[config.mk]
export PLATFORM = ihp-sg13g2
export DESIGN_NAME = inst_fetch_unit
export DESIGN_NICKNAME = d
export VERILOG_FILES = /design/src/rtl/inst_fetch_unit_pkg.sv /design/src/rtl/inst_fetch_unit_skid_fifo.sv /design/src/rtl/inst_fetch_unit.sv
export SDC_FILE = /design/constraint.sdc
export NUM_CORES = 1
export LEC_CHECK = 0
export ABC_AREA = 1
export BUFFER_PORTS_ARGS = -buffer_cell sg13g2_buf_2
export CAP_MARGIN = 20
export CELL_PAD_IN_SITES_DETAIL_PLACEMENT = 0
export CELL_PAD_IN_SITES_GLOBAL_PLACEMENT = 1
export CORE_ASPECT_RATIO = 0.6
export CORE_UTILIZATION = 40
export CTS_BUF_LIST = sg13g2_buf_2
export DETAILED_ROUTE_END_ITERATION = 7
export PLACE_DENSITY_LB_ADDON = 0.1
export REMOVE_ABC_BUFFERS = 1
export SYNTH_ARGS = -nofsm -noshare
export SYNTH_HDL_FRONTEND = slang
export SYNTH_SLANG_ARGS = --single-unit
export TNS_END_PERCENT = 100
[constraint.sdc]
create_clock -name clock -period 1.2 [get_ports clock]
set_input_delay 0.06 -clock clock [delete_from_list [all_inputs] [get_ports clock]]
set_output_delay 0.06 -clock clock [all_outputs]
set_load 0.05 [all_outputs]
[src/rtl/inst_fetch_unit_pkg.sv]
// Shared widths, field positions and opcode encodings for the fetch front end.
// Everything that decodes an instruction word imports these instead of hard-coding them.
package inst_fetch_unit_pkg;

    localparam int W_PC     = 12;
    localparam int W_INST   = 32;
    localparam int RESET_PC = 0;

    // Opcode field of an instruction word.
    localparam int OPC_MSB = 31;
    localparam int OPC_LSB = 27;
    localparam int W_OPC   = OPC_MSB - OPC_LSB + 1;

    typedef enum logic [W_OPC-1:0] {
        OPC_ALU  = 5'b00000,
        OPC_J    = 5'b00001,
        OPC_BNE  = 5'b00010,
        OPC_JAL  = 5'b00011,
        OPC_JR   = 5'b00100,
        OPC_ADDI = 5'b00101,
        OPC_BLT  = 5'b00110,
        OPC_SW   = 5'b00111,
        OPC_LW   = 5'b01000,
        OPC_SETX = 5'b10101,
        OPC_BEX  = 5'b10110
    } opcode_e;

endpackage

[src/rtl/inst_fetch_unit_skid_fifo.sv]
// Two-entry {inst, pc} skid FIFO that catches ROM responses while decode is stalled.
// Entry 0 is always the head, so the head output needs no read pointer.
module fetch_skid_fifo #(
    parameter int W = 44
) (
    input  logic         clock,
    input  logic         reset_n,
    input  logic         push,
    input  logic         pop,
    input  logic         flush,
    input  logic [W-1:0] din,
    output logic [W-1:0] head,
    output logic [1:0]   count
);

    logic [W-1:0] mem0;
    logic [W-1:0] mem1;

    always_ff @(posedge clock or negedge reset_n) begin
        if (!reset_n) begin
            count <= 2'd0;
            mem0  <= '0;
            mem1  <= '0;
        end else if (flush) begin
            count <= 2'd0;
        end else begin
            case ({push, pop})
                2'b10: begin
                    if (count == 2'd0) mem0 <= din;
                    else               mem1 <= din;
                    count <= count + 2'd1;
                end
                2'b01: begin
                    mem0  <= mem1;
                    count <= count - 2'd1;
                end
                // Push and pop together: shift the tail forward, occupancy unchanged.
                2'b11: begin
                    if (count == 2'd2) begin
                        mem0 <= mem1;
                        mem1 <= din;
                    end else begin
                        mem0 <= din;
                    end
                end
                default: ;
            endcase
        end
    end

    assign head = mem0;

endmodule

[src/rtl/inst_fetch_unit.sv]
// Instruction fetch front end: PC, ROM request issue, skid buffering and redirect squash.
// A response bypasses the FIFO straight to decode when the FIFO is empty.
module inst_fetch_unit
    import inst_fetch_unit_pkg::*;
#(
    parameter int W_PC     = inst_fetch_unit_pkg::W_PC,
    parameter int W_INST   = inst_fetch_unit_pkg::W_INST,
    parameter int RESET_PC = inst_fetch_unit_pkg::RESET_PC
) (
    input  logic              clock,
    input  logic              reset_n,
    output logic [W_PC-1:0]   imem_addr,
    output logic              imem_en,
    input  logic [W_INST-1:0] imem_q,
    input  logic              redirect_valid,
    input  logic [W_PC-1:0]   redirect_pc,
    output logic              inst_valid,
    input  logic              inst_ready,
    output logic [W_INST-1:0] inst,
    output logic [W_PC-1:0]   inst_pc,
    output logic [W_OPC-1:0]  inst_opcode
);

    localparam int W_E = W_INST + W_PC;

    logic [W_PC-1:0] fetch_pc;
    logic [W_PC-1:0] infl_pc_q;
    logic            infl_q;
    logic [1:0]      count;
    logic [W_E-1:0]  fifo_head;
    logic            pop;
    logic            issue;
    logic            push;
    logic            fifo_pop;
    logic            fifo_empty;
    logic [2:0]      occ;

    assign imem_addr  = redirect_valid ? redirect_pc : fetch_pc;
    assign fifo_empty = (count == 2'd0);
    assign inst_valid = (!fifo_empty || infl_q) && !redirect_valid;
    assign pop        = inst_valid && inst_ready;

    // Words held after this cycle, ignoring the request we might issue now.
    assign occ   = {1'b0, count} + {2'b00, infl_q} - {2'b00, pop};
    assign issue = redirect_valid || (occ <= 3'd1);
    // No request leaves while reset is held, even though issue is already high.
    assign imem_en = issue && reset_n;

    // A response is squashed on redirect and skips the FIFO when decode takes it via bypass.
    assign push     = infl_q && !redirect_valid && !(fifo_empty && pop);
    assign fifo_pop = pop && !fifo_empty;

    assign {inst, inst_pc} = fifo_empty ? {imem_q, infl_pc_q} : fifo_head;
    assign inst_opcode     = inst[OPC_MSB:OPC_LSB];

    always_ff @(posedge clock or negedge reset_n) begin
        if (!reset_n) begin
            fetch_pc  <= W_PC'(RESET_PC);
            infl_q    <= 1'b0;
            infl_pc_q <= '0;
        end else begin
            infl_q    <= issue;
            infl_pc_q <= imem_addr;
            if (issue) fetch_pc <= imem_addr + W_PC'(1);
        end
    end

    fetch_skid_fifo #(.W(W_E)) u_skid (
        .clock   (clock),
        .reset_n (reset_n),
        .push    (push),
        .pop     (fifo_pop),
        .flush   (redirect_valid),
        .din     ({imem_q, infl_pc_q}),
        .head    (fifo_head),
        .count   (count)
    );

endmodule

==> flow_metrics.py, run 1 <==
metrics = {
    "outcome": {
        "status": "finished with violations",
        "failed_checks": "fanout limit, setup timing",
    },
    "critical_path": {
        "critPathKind": "register to primary output",
        "cp_num_buf_inv": 5,
        "cp-end-kind": "primary output",
        "critPathArrivalTime_ns": 1.31,
        "path_cells": "nor2_2 -> buf_8 -> buf_16 -> buf_16 -> buf_8 -> o21ai_1 -> buf_4",
        "required_ns": 1.14,
        "max_stage_delay_ns": 0.20,
        "crit_family": "buffers and inverters",
        "crit_fanout": 8,
        "slowest_stage": "dfrbpq_2",
        "crit_path_start_kind": "register",
    },
    "floorplan": {
        "die_h_um": 163,
        "tapCellCount": 0,
        "die_w_um": 248,
        "core.rowCount": 33,
        "ios": 111,
        "die-area_mm2": 0.0403,
        "coreArea_mm2": 0.0265,
        "initial_utilization_pct": 41.1,
    },
    "cells_and_area": {
        "final_nets": 1149,
        "drive_above_1_share_pct": 36.5,
        "stdcell_area_mm2": 0.0172,
        "syn2layout_area_growth_pct": 57.9,
        "insertedDiodeCount": 0,
        "register_area_mm2": 0.00564,
        "nFillCells": 1320,
        "multi_input_area_mm2": 0.00480,
    },
    "placed_design": {
        "portBuffers": 110,
        "gp_congestion": 0.486,
        "dpl_cell_area_mm2": 0.0131,
        "dp_hpwl_mm": 19.1,
    },
    "detailed_routing": {
        "wl_mm": 27.8,
        "metal3_length_mm": 11.8,
        "wl_per_cell_um": 25.0,
        "metal2_length_mm": 15.2,
        "routed_via_density": 5.71,
        "postRouteAntennaNets": 0,
        "drtIter0Drc": 346,
        "vias": 6350,
        "first_pass_iters": 4,
        "drcViolationCount": 0,
        "route.metal4.wl_um": 762,
    },
    "clocking": {
        "clkTransAtPathRegs_ns": 0.05,
        "cts_inserted_buffers": 49,
        "clk_latency_ns": 0.43,
        "cts_max_path_buffers": 3,
        "cts_tree": "built",
        "ctsHtreeMaxLevel": 5,
        "cts.sinks": 115,
        "root_buffer": "buf_2",
    },
    "timing": {
        "max_freq_mhz": 732,
        "setup_viol": 83,
        "finalWorstSetupSlack_ns": -0.166,
        "tightest_slew_ns": 0.260,
        "period_minus_slack_ns": 1.37,
        "fin_skew_ns": 0.0210,
        "max-slew-margin-rel_pct": 89.7,
        "drv_fanout": 1,
        "tns_ns": -7.08,
        "min_period_over_period_pct": 114,
        "slew_viol_final": 0,
        "finalHoldViolations": 0,
        "rsz0062_at_grt": "yes",
        "hold_slack_ns": 0.0536,
    },
    "logic_synthesis": {
        "netlist-cell-type-count": 25,
        "synth_warnings": 1,
        "yosysTopAreaCell": "dfrbpq_1",
        "synth.cell_area_mm2": 0.0109,
        "synth-seq-cells": 115,
        "synth_area_leaders": "dfrbpq_1, a21oi_1, o21ai_1",
        "synth_top_cell_area_share_pct": 51.8,
        "postSynthCellCount": 707,
        "ys_seq_area_share_pct": 51.8,
        "avgSynthCellArea_um2": 15.4,
    },
    "power": {
        "p_int_uw": 11900,
        "p_total_uw": 17300,
        "p_per_area_mw_per_mm2": 1010,
        "netSwitchingFraction_pct": 31.2,
        "ir_drop_uv": 11200,
        "pwr-share-comb_pct": 43.6,
        "seqPwrFrac_pct": 45.2,
        "power_leakage_uw": 0.743,
        "p_clk_share_pct": 11.2,
        "p_sw_uw": 5390,
    },
    "global_route": {
        "grt_pass1_wl_mm": 42.8,
        "gr-total-overflow": 0,
        "grt_pass1_vias": 6576,
        "grt_max_degree": 17,
        "antenna_found_initial": 0,
        "grt_use_total_pct": 8.96,
    },
    "run": {
        "maxCapViolations": 0,
    },
    "min_path": {
        "min_path_type": "primary input to register",
    },
}
[what timing repair did]
action / in CTS / in global routing
setup buffers: 69 / 33
setup endpoints to repair: 90 / 158
hold endpoints to repair: 70 / 5
hold buffers: 39 / 4
resized for setup: 229 / 149
pin swaps: 18 / 51
cloned: 0 / 0
[logic make-up after synthesis]
kind of cell | Yosys count | synth area share, %
AND/OR/NAND/NOR | 221 | 16.1
AO/OA/AOI/OAI | 222 | 20.0
flip-flops | 115 | 51.8
buffers and inverters | 125 | 8.28
XOR/XNOR | 6 | 0.801
multiplexers | 18 | 3.00
[worst reg2reg max path, stage by stage, from the launching register on]
cell and delay (ns):
dfrbpq_2 0.19, nor2_2 0.09, buf_8 0.10, buf_16 0.07
buf_1 0.10, nor3_2 0.04, o21ai_1 0.12, buf_8 0.16
buf_8 0.09, buf_8 0.08, nand2_1 0.06, o21ai_1 0.06
[placed cells by master, fill, tap and decap left out, drive strengths merged]
cell / instances
dlygate4sd3: 43
nor2b: 3
xnor2: 6
a22oi: 12
a221oi: 26
nor3: 26
a21oi: 99
nand3: 7
nand2b: 13
inv: 83
nand2: 92
dfrbpq: 115
o21ai: 85
buf: 404
nor2: 77
nand3b: 1
mux2: 18
nand4: 2
[state kept, by name (all words and copies together), names as in the netlist]
| signal | count |
|---|---|
| fetch_pc | 12 |
| u_skid.count | 2 |
| infl_q | 1 |
| u_skid.mem1 | 44 |
| u_skid.head | 44 |
| infl_pc_q | 12 |
[path summary, 6_finish.rpt]
path | start | to | slack (ns) | cells past startpoint
worst max-delay path | u_skid.count[0] | inst_opcode[1] | -0.17 | 7
worst min-delay path | redirect_pc[2] | infl_pc_q[2] | 0.05 | 5
worst max register to register | u_skid.count[0] | u_skid.mem1[35] | -0.09 | 11
worst min register to register | u_skid.mem1[21] | u_skid.mem1[21] | 0.29 | 2
max in group asynchronous | reset_n | fetch_pc[9] | 0.52 | 4
min in group asynchronous | reset_n | infl_pc_q[6] | 0.32 | 3
[cells in the mapped netlist]
master	instances
buf_16	2
a221oi_1	26
a21oi_1	99
nor2_1	76
nand3_1	7
buf_2	4
nand2_1	86
xnor2_1	6
mux2_1	18
dfrbpq_1	115
inv_1	69
o21ai_1	85
nand2_2	6
inv_16	1
nand3b_1	1
nand2b_1	13
nand4_1	2
buf_1	48
buf_4	1
nor2_2	1
nor2b_1	2
nor3_1	24
nor2b_2	1
a22oi_1	12
nor3_2	2
[metal layers]
metal   part of all wire (%)  up-vias  track usage [%]
Metal5                  0.11        -                0
Metal4                   2.7        3            0.232
Metal3                    42      131             14.1
Metal2                    55     2941             22.4
Metal1                     -     3275                -
[metrics by stage]
stage / setup WS (ns) / util, % / instances
floorplan: -3.57 / - / 652
global placement: -0.0654 / 49.7 / 945
detailed placement: -0.144 / 49.7 / 945
CTS: -0.211 / 60.8 / 1097
global route: -0.289 / 64.9 / 1112
finish: -0.166 / 64.9 / 1112
[power groups by stage]
stage | Sequential (uW) | Combinational (uW) | Clock [uW]
2_1_floorplan | 7670 | 3160 | 0
3_3_place_gp | 7790 | 4910 | 0
3_5_place_dp | 7840 | 5010 | 0
4_1_cts | 7780 | 6830 | 1920
5_1_grt | 7920 | 8040 | 2140
6_report | 7810 | 7520 | 1930
[cell type report]
type                            count  area share (%)
Clock inverter                     13           0.412
Inverter                           70            2.57
Timing Repair Buffer              398            33.6
Clock buffer                       49            2.59
Sequential cell                   115            32.9
Multi-Input combinational cell    467            28.0
No activity file was read; power rests on OpenSTA's default activity.
==> run 2: changes to the inputs <==
--- a/config.mk
+++ b/config.mk
@@ -12,7 +12,7 @@
 export CELL_PAD_IN_SITES_GLOBAL_PLACEMENT = 1
 export CORE_ASPECT_RATIO = 0.6
 export CORE_UTILIZATION = 40
-export CTS_BUF_LIST = sg13g2_buf_2
+export CTS_BUF_LIST = sg13g2_buf_4
 export DETAILED_ROUTE_END_ITERATION = 7
 export PLACE_DENSITY_LB_ADDON = 0.1
 export REMOVE_ABC_BUFFERS = 1
==> flow_metrics.py, run 2 (synthesis results as in run 1) <==
metrics = {
    "power": {
        "p_int_uw": 12500,
        "power_leakage_uw": 0.749,
        "seqPwrFrac_pct": 43.6,
        "pwr-share-comb_pct": 41.6,
        "p_clk_share_pct": 14.8,
        "netSwitchingFraction_pct": 30.2,
        "p_per_area_mw_per_mm2": 1050,
        "ir_drop_uv": 12200,
        "p_sw_uw": 5440,
    },
    "timing": {
        "tns_ns": -5.72,
        "tightest_slew_ns": 0.241,
        "finalHoldViolations": 0,
        "period_minus_slack_ns": 1.33,
        "max_freq_mhz": 751,
        "drv_fanout": 1,
        "rsz0062_at_grt": "yes",
        "finalWorstSetupSlack_ns": -0.132,
        "fin_skew_ns": 0.0105,
        "max-slew-margin-rel_pct": 90.4,
        "setup_viol": 102,
        "min_period_over_period_pct": 111,
        "slew_viol_final": 0,
    },
    "global_route": {
        "antenna_found_initial": 0,
        "gr-total-overflow": 0,
        "grt_pass1_wl_mm": 43.0,
        "grt_pass1_vias": 6530,
        "grt_max_degree": 17,
        "grt_use_total_pct": 8.99,
    },
    "detailed_routing": {
        "highest_layer": "Metal5",
        "drcViolationCount": 0,
        "metal3_length_mm": 11.6,
        "postRouteAntennaNets": 0,
        "vias": 6342,
        "metal2_length_mm": 15.2,
        "drtIter0Drc": 358,
        "first_pass_iters": 5,
        "wl_per_cell_um": 25.1,
        "route.metal4.wl_um": 826,
        "routed_via_density": 5.74,
        "wl_mm": 27.7,
    },
    "floorplan": {
        "core.rowCount": 33,
        "coreArea_mm2": 0.0265,
        "die_h_um": 163,
        "ios": 111,
        "die_w_um": 248,
        "die-area_mm2": 0.0403,
        "initial_utilization_pct": 41.1,
        "tapCellCount": 0,
    },
    "cells_and_area": {
        "stdcell_area_mm2": 0.0171,
        "insertedDiodeCount": 0,
        "multi_input_area_mm2": 0.00476,
        "register_area_mm2": 0.00564,
        "final_nets": 1141,
        "layout_common_cells": "buf_1, dfrbpq_1, buf_2",
        "layout_commonest_cell": "buf_1",
        "drive_above_1_share_pct": 35.4,
        "syn2layout_area_growth_pct": 57.3,
        "nFillCells": 1308,
    },
    "clocking": {
        "clkTransAtPathRegs_ns": 0.03,
        "cts_inserted_buffers": 49,
        "cts_tree": "built",
        "cts_max_path_buffers": 3,
        "cts.sinks": 115,
        "clk_latency_ns": 0.38,
        "ctsHtreeMaxLevel": 5,
        "root_buffer": "buf_4",
    },
    "placed_design": {
        "dpl_cell_area_mm2": 0.0131,
        "gp_congestion": 0.486,
        "dp_hpwl_mm": 19.1,
        "dp_slack_ns": -0.144,
        "portBuffers": 110,
    },
    "critical_path": {
        "slowest_stage": "dfrbpq_2",
        "max_stage_delay_ns": 0.19,
        "cp-end-kind": "primary output",
        "crit_path_start_kind": "register",
        "path_cells": "nor2_2 -> buf_8 -> buf_16 -> buf_16 -> buf_8 -> o21ai_1 -> buf_4",
        "crit_family": "buffers and inverters",
        "required_ns": 1.14,
        "cp_num_buf_inv": 5,
        "critPathArrivalTime_ns": 1.27,
        "critPathKind": "register to primary output",
        "crit_fanout": 8,
    },
    "min_path": {
        "min_path_type": "primary input to register",
    },
    "run": {
        "maxCapViolations": 0,
    },
    "outcome": {
        "status": "finished with violations",
        "failed_checks": "fanout limit, setup timing",
    },
}
[run 2: worst reg2reg max path, stage by stage (launching register included)]
cell and delay, ns:
dfrbpq_2 0.19, nor2_2 0.05, buf_1 0.08, nor3_2 0.11
inv_2 0.06, buf_1 0.07, buf_4 0.09, buf_8 0.09
buf_4 0.09, a221oi_1 0.17, a21oi_1 0.12
[run 2: cell type report]
| class | count | share of cell area (%) |
|---|---|---|
| Clock inverter | 13 | 0.414 |
| Timing Repair Buffer | 390 | 32.1 |
| Sequential cell | 115 | 33.0 |
| Clock buffer | 49 | 4.16 |
| Multi-Input combinational cell | 467 | 27.8 |
| Inverter | 70 | 2.56 |
[run 2: routing by layer]
layer,GRT usage (%),up-vias
Metal1,-,3273
Metal2,23.0,2917
Metal3,13.8,150
Metal4,0.199,2
Metal5,0,-
[run 2: through the flow]
step	hold WS (ns)	std cells	total power [uW]	util, %
3_3_place_gp	0.269	945	12700	49.7
6_report	0.0254	1104	18000	64.6
4_1_cts	0.00245	1091	17300	61.3
5_1_grt	0.0387	1104	18800	64.6
2_1_floorplan	0.157	652	10800	-
3_5_place_dp	0.278	945	12800	49.7
[run 2: final timing paths]
check / start / endpoint / slack (ns) / cells after the start
min: redirect_pc[6] / infl_pc_q[6] / 0.03 / 6
min in group asynchronous: reset_n / infl_pc_q[6] / 0.36 / 3
max in group asynchronous: reset_n / fetch_pc[9] / 0.48 / 4
min reg2reg: u_skid.mem1[21] / u_skid.mem1[21] / 0.29 / 2
max: u_skid.count[0] / inst_opcode[1] / -0.13 / 7
max reg2reg: u_skid.count[0] / u_skid.head[3] / -0.07 / 10
[run 2: repair_timing]
item,4_1_cts,5_1_grt
setup buffers,68,30
endpoints found under the setup margin,84,151
pin swaps,18,34
cloned,0,0
endpoints found under the hold margin,40,1
gates resized for setup,228,114
hold buffers,33,1
[run 2: power by group through the flow]
stage	Clock, uW	Combinational (uW)	Sequential, uW
after detailed placement	0	5010	7840
after floorplan	0	3160	7670
after global routing	2900	7990	7950
after global placement	0	4910	7790
after CTS	2690	6810	7800
final	2660	7480	7840
==> run 3: changes to the inputs <==
--- a/config.mk
+++ b/config.mk
@@ -8,10 +8,10 @@
 export ABC_AREA = 1
 export BUFFER_PORTS_ARGS = -buffer_cell sg13g2_buf_2
 export CAP_MARGIN = 20
-export CELL_PAD_IN_SITES_DETAIL_PLACEMENT = 0
-export CELL_PAD_IN_SITES_GLOBAL_PLACEMENT = 1
+export CELL_PAD_IN_SITES_DETAIL_PLACEMENT = 2
+export CELL_PAD_IN_SITES_GLOBAL_PLACEMENT = 2
 export CORE_ASPECT_RATIO = 0.6
-export CORE_UTILIZATION = 40
+export CORE_UTILIZATION = 34
 export CTS_BUF_LIST = sg13g2_buf_4
 export DETAILED_ROUTE_END_ITERATION = 7
 export PLACE_DENSITY_LB_ADDON = 0.1
==> flow_metrics.py, run 3 (synthesis results as in run 1) <==
metrics = {
    "timing": {
        "finalWorstSetupSlack_ns": -0.216,
        "max-slew-margin-rel_pct": 89.6,
        "drv_fanout": 1,
        "slew_viol_final": 0,
        "period_minus_slack_ns": 1.42,
        "hold_slack_ns": 0.0395,
        "finalHoldViolations": 0,
        "setup_viol": 147,
        "fin_skew_ns": 0.0120,
        "tightest_slew_ns": 0.260,
        "rsz0062_at_grt": "yes",
        "min_period_over_period_pct": 118,
        "max_freq_mhz": 706,
    },
    "cells_and_area": {
        "final_nets": 1163,
        "syn2layout_area_growth_pct": 67.9,
        "layout_commonest_cell": "dfrbpq_1",
        "drive_above_1_share_pct": 41.0,
        "layout_common_cells": "dfrbpq_1, buf_2, buf_8, buf_1, o21ai_1",
        "insertedDiodeCount": 0,
        "final_core_util_pct": 58.2,
    },
    "detailed_routing": {
        "wl_mm": 37.8,
        "vias": 6853,
        "postRouteAntennaNets": 0,
        "drtIter0Drc": 357,
        "routed_via_density": 6.09,
        "first_pass_iters": 4,
        "wl_per_cell_um": 33.6,
        "drcViolationCount": 0,
    },
    "floorplan": {
        "die_w_um": 266,
        "die_h_um": 174,
        "die-area_mm2": 0.0461,
        "coreArea_mm2": 0.0314,
        "ios": 111,
        "tapCellCount": 0,
        "initial_utilization_pct": 34.7,
        "core.rowCount": 36,
    },
    "power": {
        "power_leakage_uw": 0.997,
        "p_per_area_mw_per_mm2": 1050,
        "ir_drop_uv": 15800,
    },
    "outcome": {
        "status": "finished with violations",
        "failed_checks": "fanout limit, setup timing",
    },
    "global_route": {
        "grt_pass1_wl_mm": 51.6,
        "grt_max_degree": 17,
        "antenna_found_initial": 0,
        "gr-total-overflow": 0,
        "grt_pass1_vias": 7260,
        "grt_use_total_pct": 9.38,
    },
    "critical_path": {
        "crit_fanout": 2,
        "critPathKind": "register to primary output",
        "cp-end-kind": "primary output",
        "required_ns": 1.14,
        "critPathArrivalTime_ns": 1.36,
        "crit_path_start_kind": "register",
    },
    "min_path": {
        "min_path_type": "primary input to register",
    },
    "clocking": {
        "root_buffer": "buf_4",
        "cts_max_path_buffers": 3,
        "cts_tree": "built",
        "clkTransAtPathRegs_ns": 0.04,
        "clk_latency_ns": 0.40,
        "cts.sinks": 115,
        "ctsHtreeMaxLevel": 5,
        "cts_inserted_buffers": 49,
    },
    "placed_design": {
        "portBuffers": 110,
        "gp_congestion": 0.478,
        "dp_hpwl_mm": 22.3,
    },
    "run": {
        "maxCapViolations": 0,
    },
}
run 3: changes by cell type in the layout (fill, tap and decap cells not counted), sizes merged:
cell         before  now
buf             405  423
dlygate4sd3      34   38
run 3: repair_timing:
item / CTS / global route
gates cloned: 0 / 0
resized for setup: 251 / 194
endpoints found under the hold margin: 44 / 1
endpoints found under the setup margin: 95 / 152
hold buffers: 37 / 1
setup buffers: 86 / 65
pin swaps: 19 / 70
run 3: final timing paths:
check / cells after the start / start / to / slack (ns)
worst max-delay path: 10 / u_skid.count[0] / imem_en / -0.22
worst min-delay path: 6 / redirect_pc[6] / infl_pc_q[6] / 0.04
worst max register to register: 13 / u_skid.count[0] / fetch_pc[3] / -0.19
worst min register to register: 2 / u_skid.mem1[14] / u_skid.mem1[14] / 0.30
max in group asynchronous: 4 / reset_n / infl_pc_q[7] / 0.44
min in group asynchronous: 3 / reset_n / u_skid.mem1[11] / 0.37
run 3: layer usage:
layer	up-vias	part of all wire, %	wire [um]	GRT usage (%)
Metal5	-	0.032	12	0
Metal4	2	1.3	488	0.0920
Metal3	85	40	15000	14.1
Metal2	3447	59	22300	24.2
Metal1	3319	-	-	-
run 3: critical path, cell delays in order (launching register included):
cell and delay [ns]:
dfrbpq_2 0.20, nor2_2 0.06, buf_2 0.09, nor3_2 0.11, inv_2 0.07, nor2_2 0.09
nand2_2 0.07, nand2_2 0.07, inv_4 0.03, nor2b_2 0.06, buf_8 0.10
run 3: final cells by class:
cell class	instances	area (um^2)
flip-flops and latches	115	5640
clock buffers	49	711
clock inverters	13	70.8
multi-input cells	467	4900
inverters	70	437
fillers	1822	13100
repair buffers	412	6490
run 3: power by group:
group          total, uW  switching [uW]  internal (uW)
sequential          7960             684           7270
combinational       8490            4200           4290
clock               2790            1270           1520
run 3: through the flow:
step                cells  setup TNS (ns)  instance area, um^2  total power [uW]  worst slack, ns
global route         1126          -27.75                18300             20100           -0.329
CTS                  1105           -5.93                16600             17700           -0.157
floorplan             652         -378.62                10400             10800            -3.57
detailed placement    939           -3.34                13200             13000           -0.195
finish               1126          -14.37                18300             19200           -0.216
global placement      939           -1.35                13200             12700          -0.0963
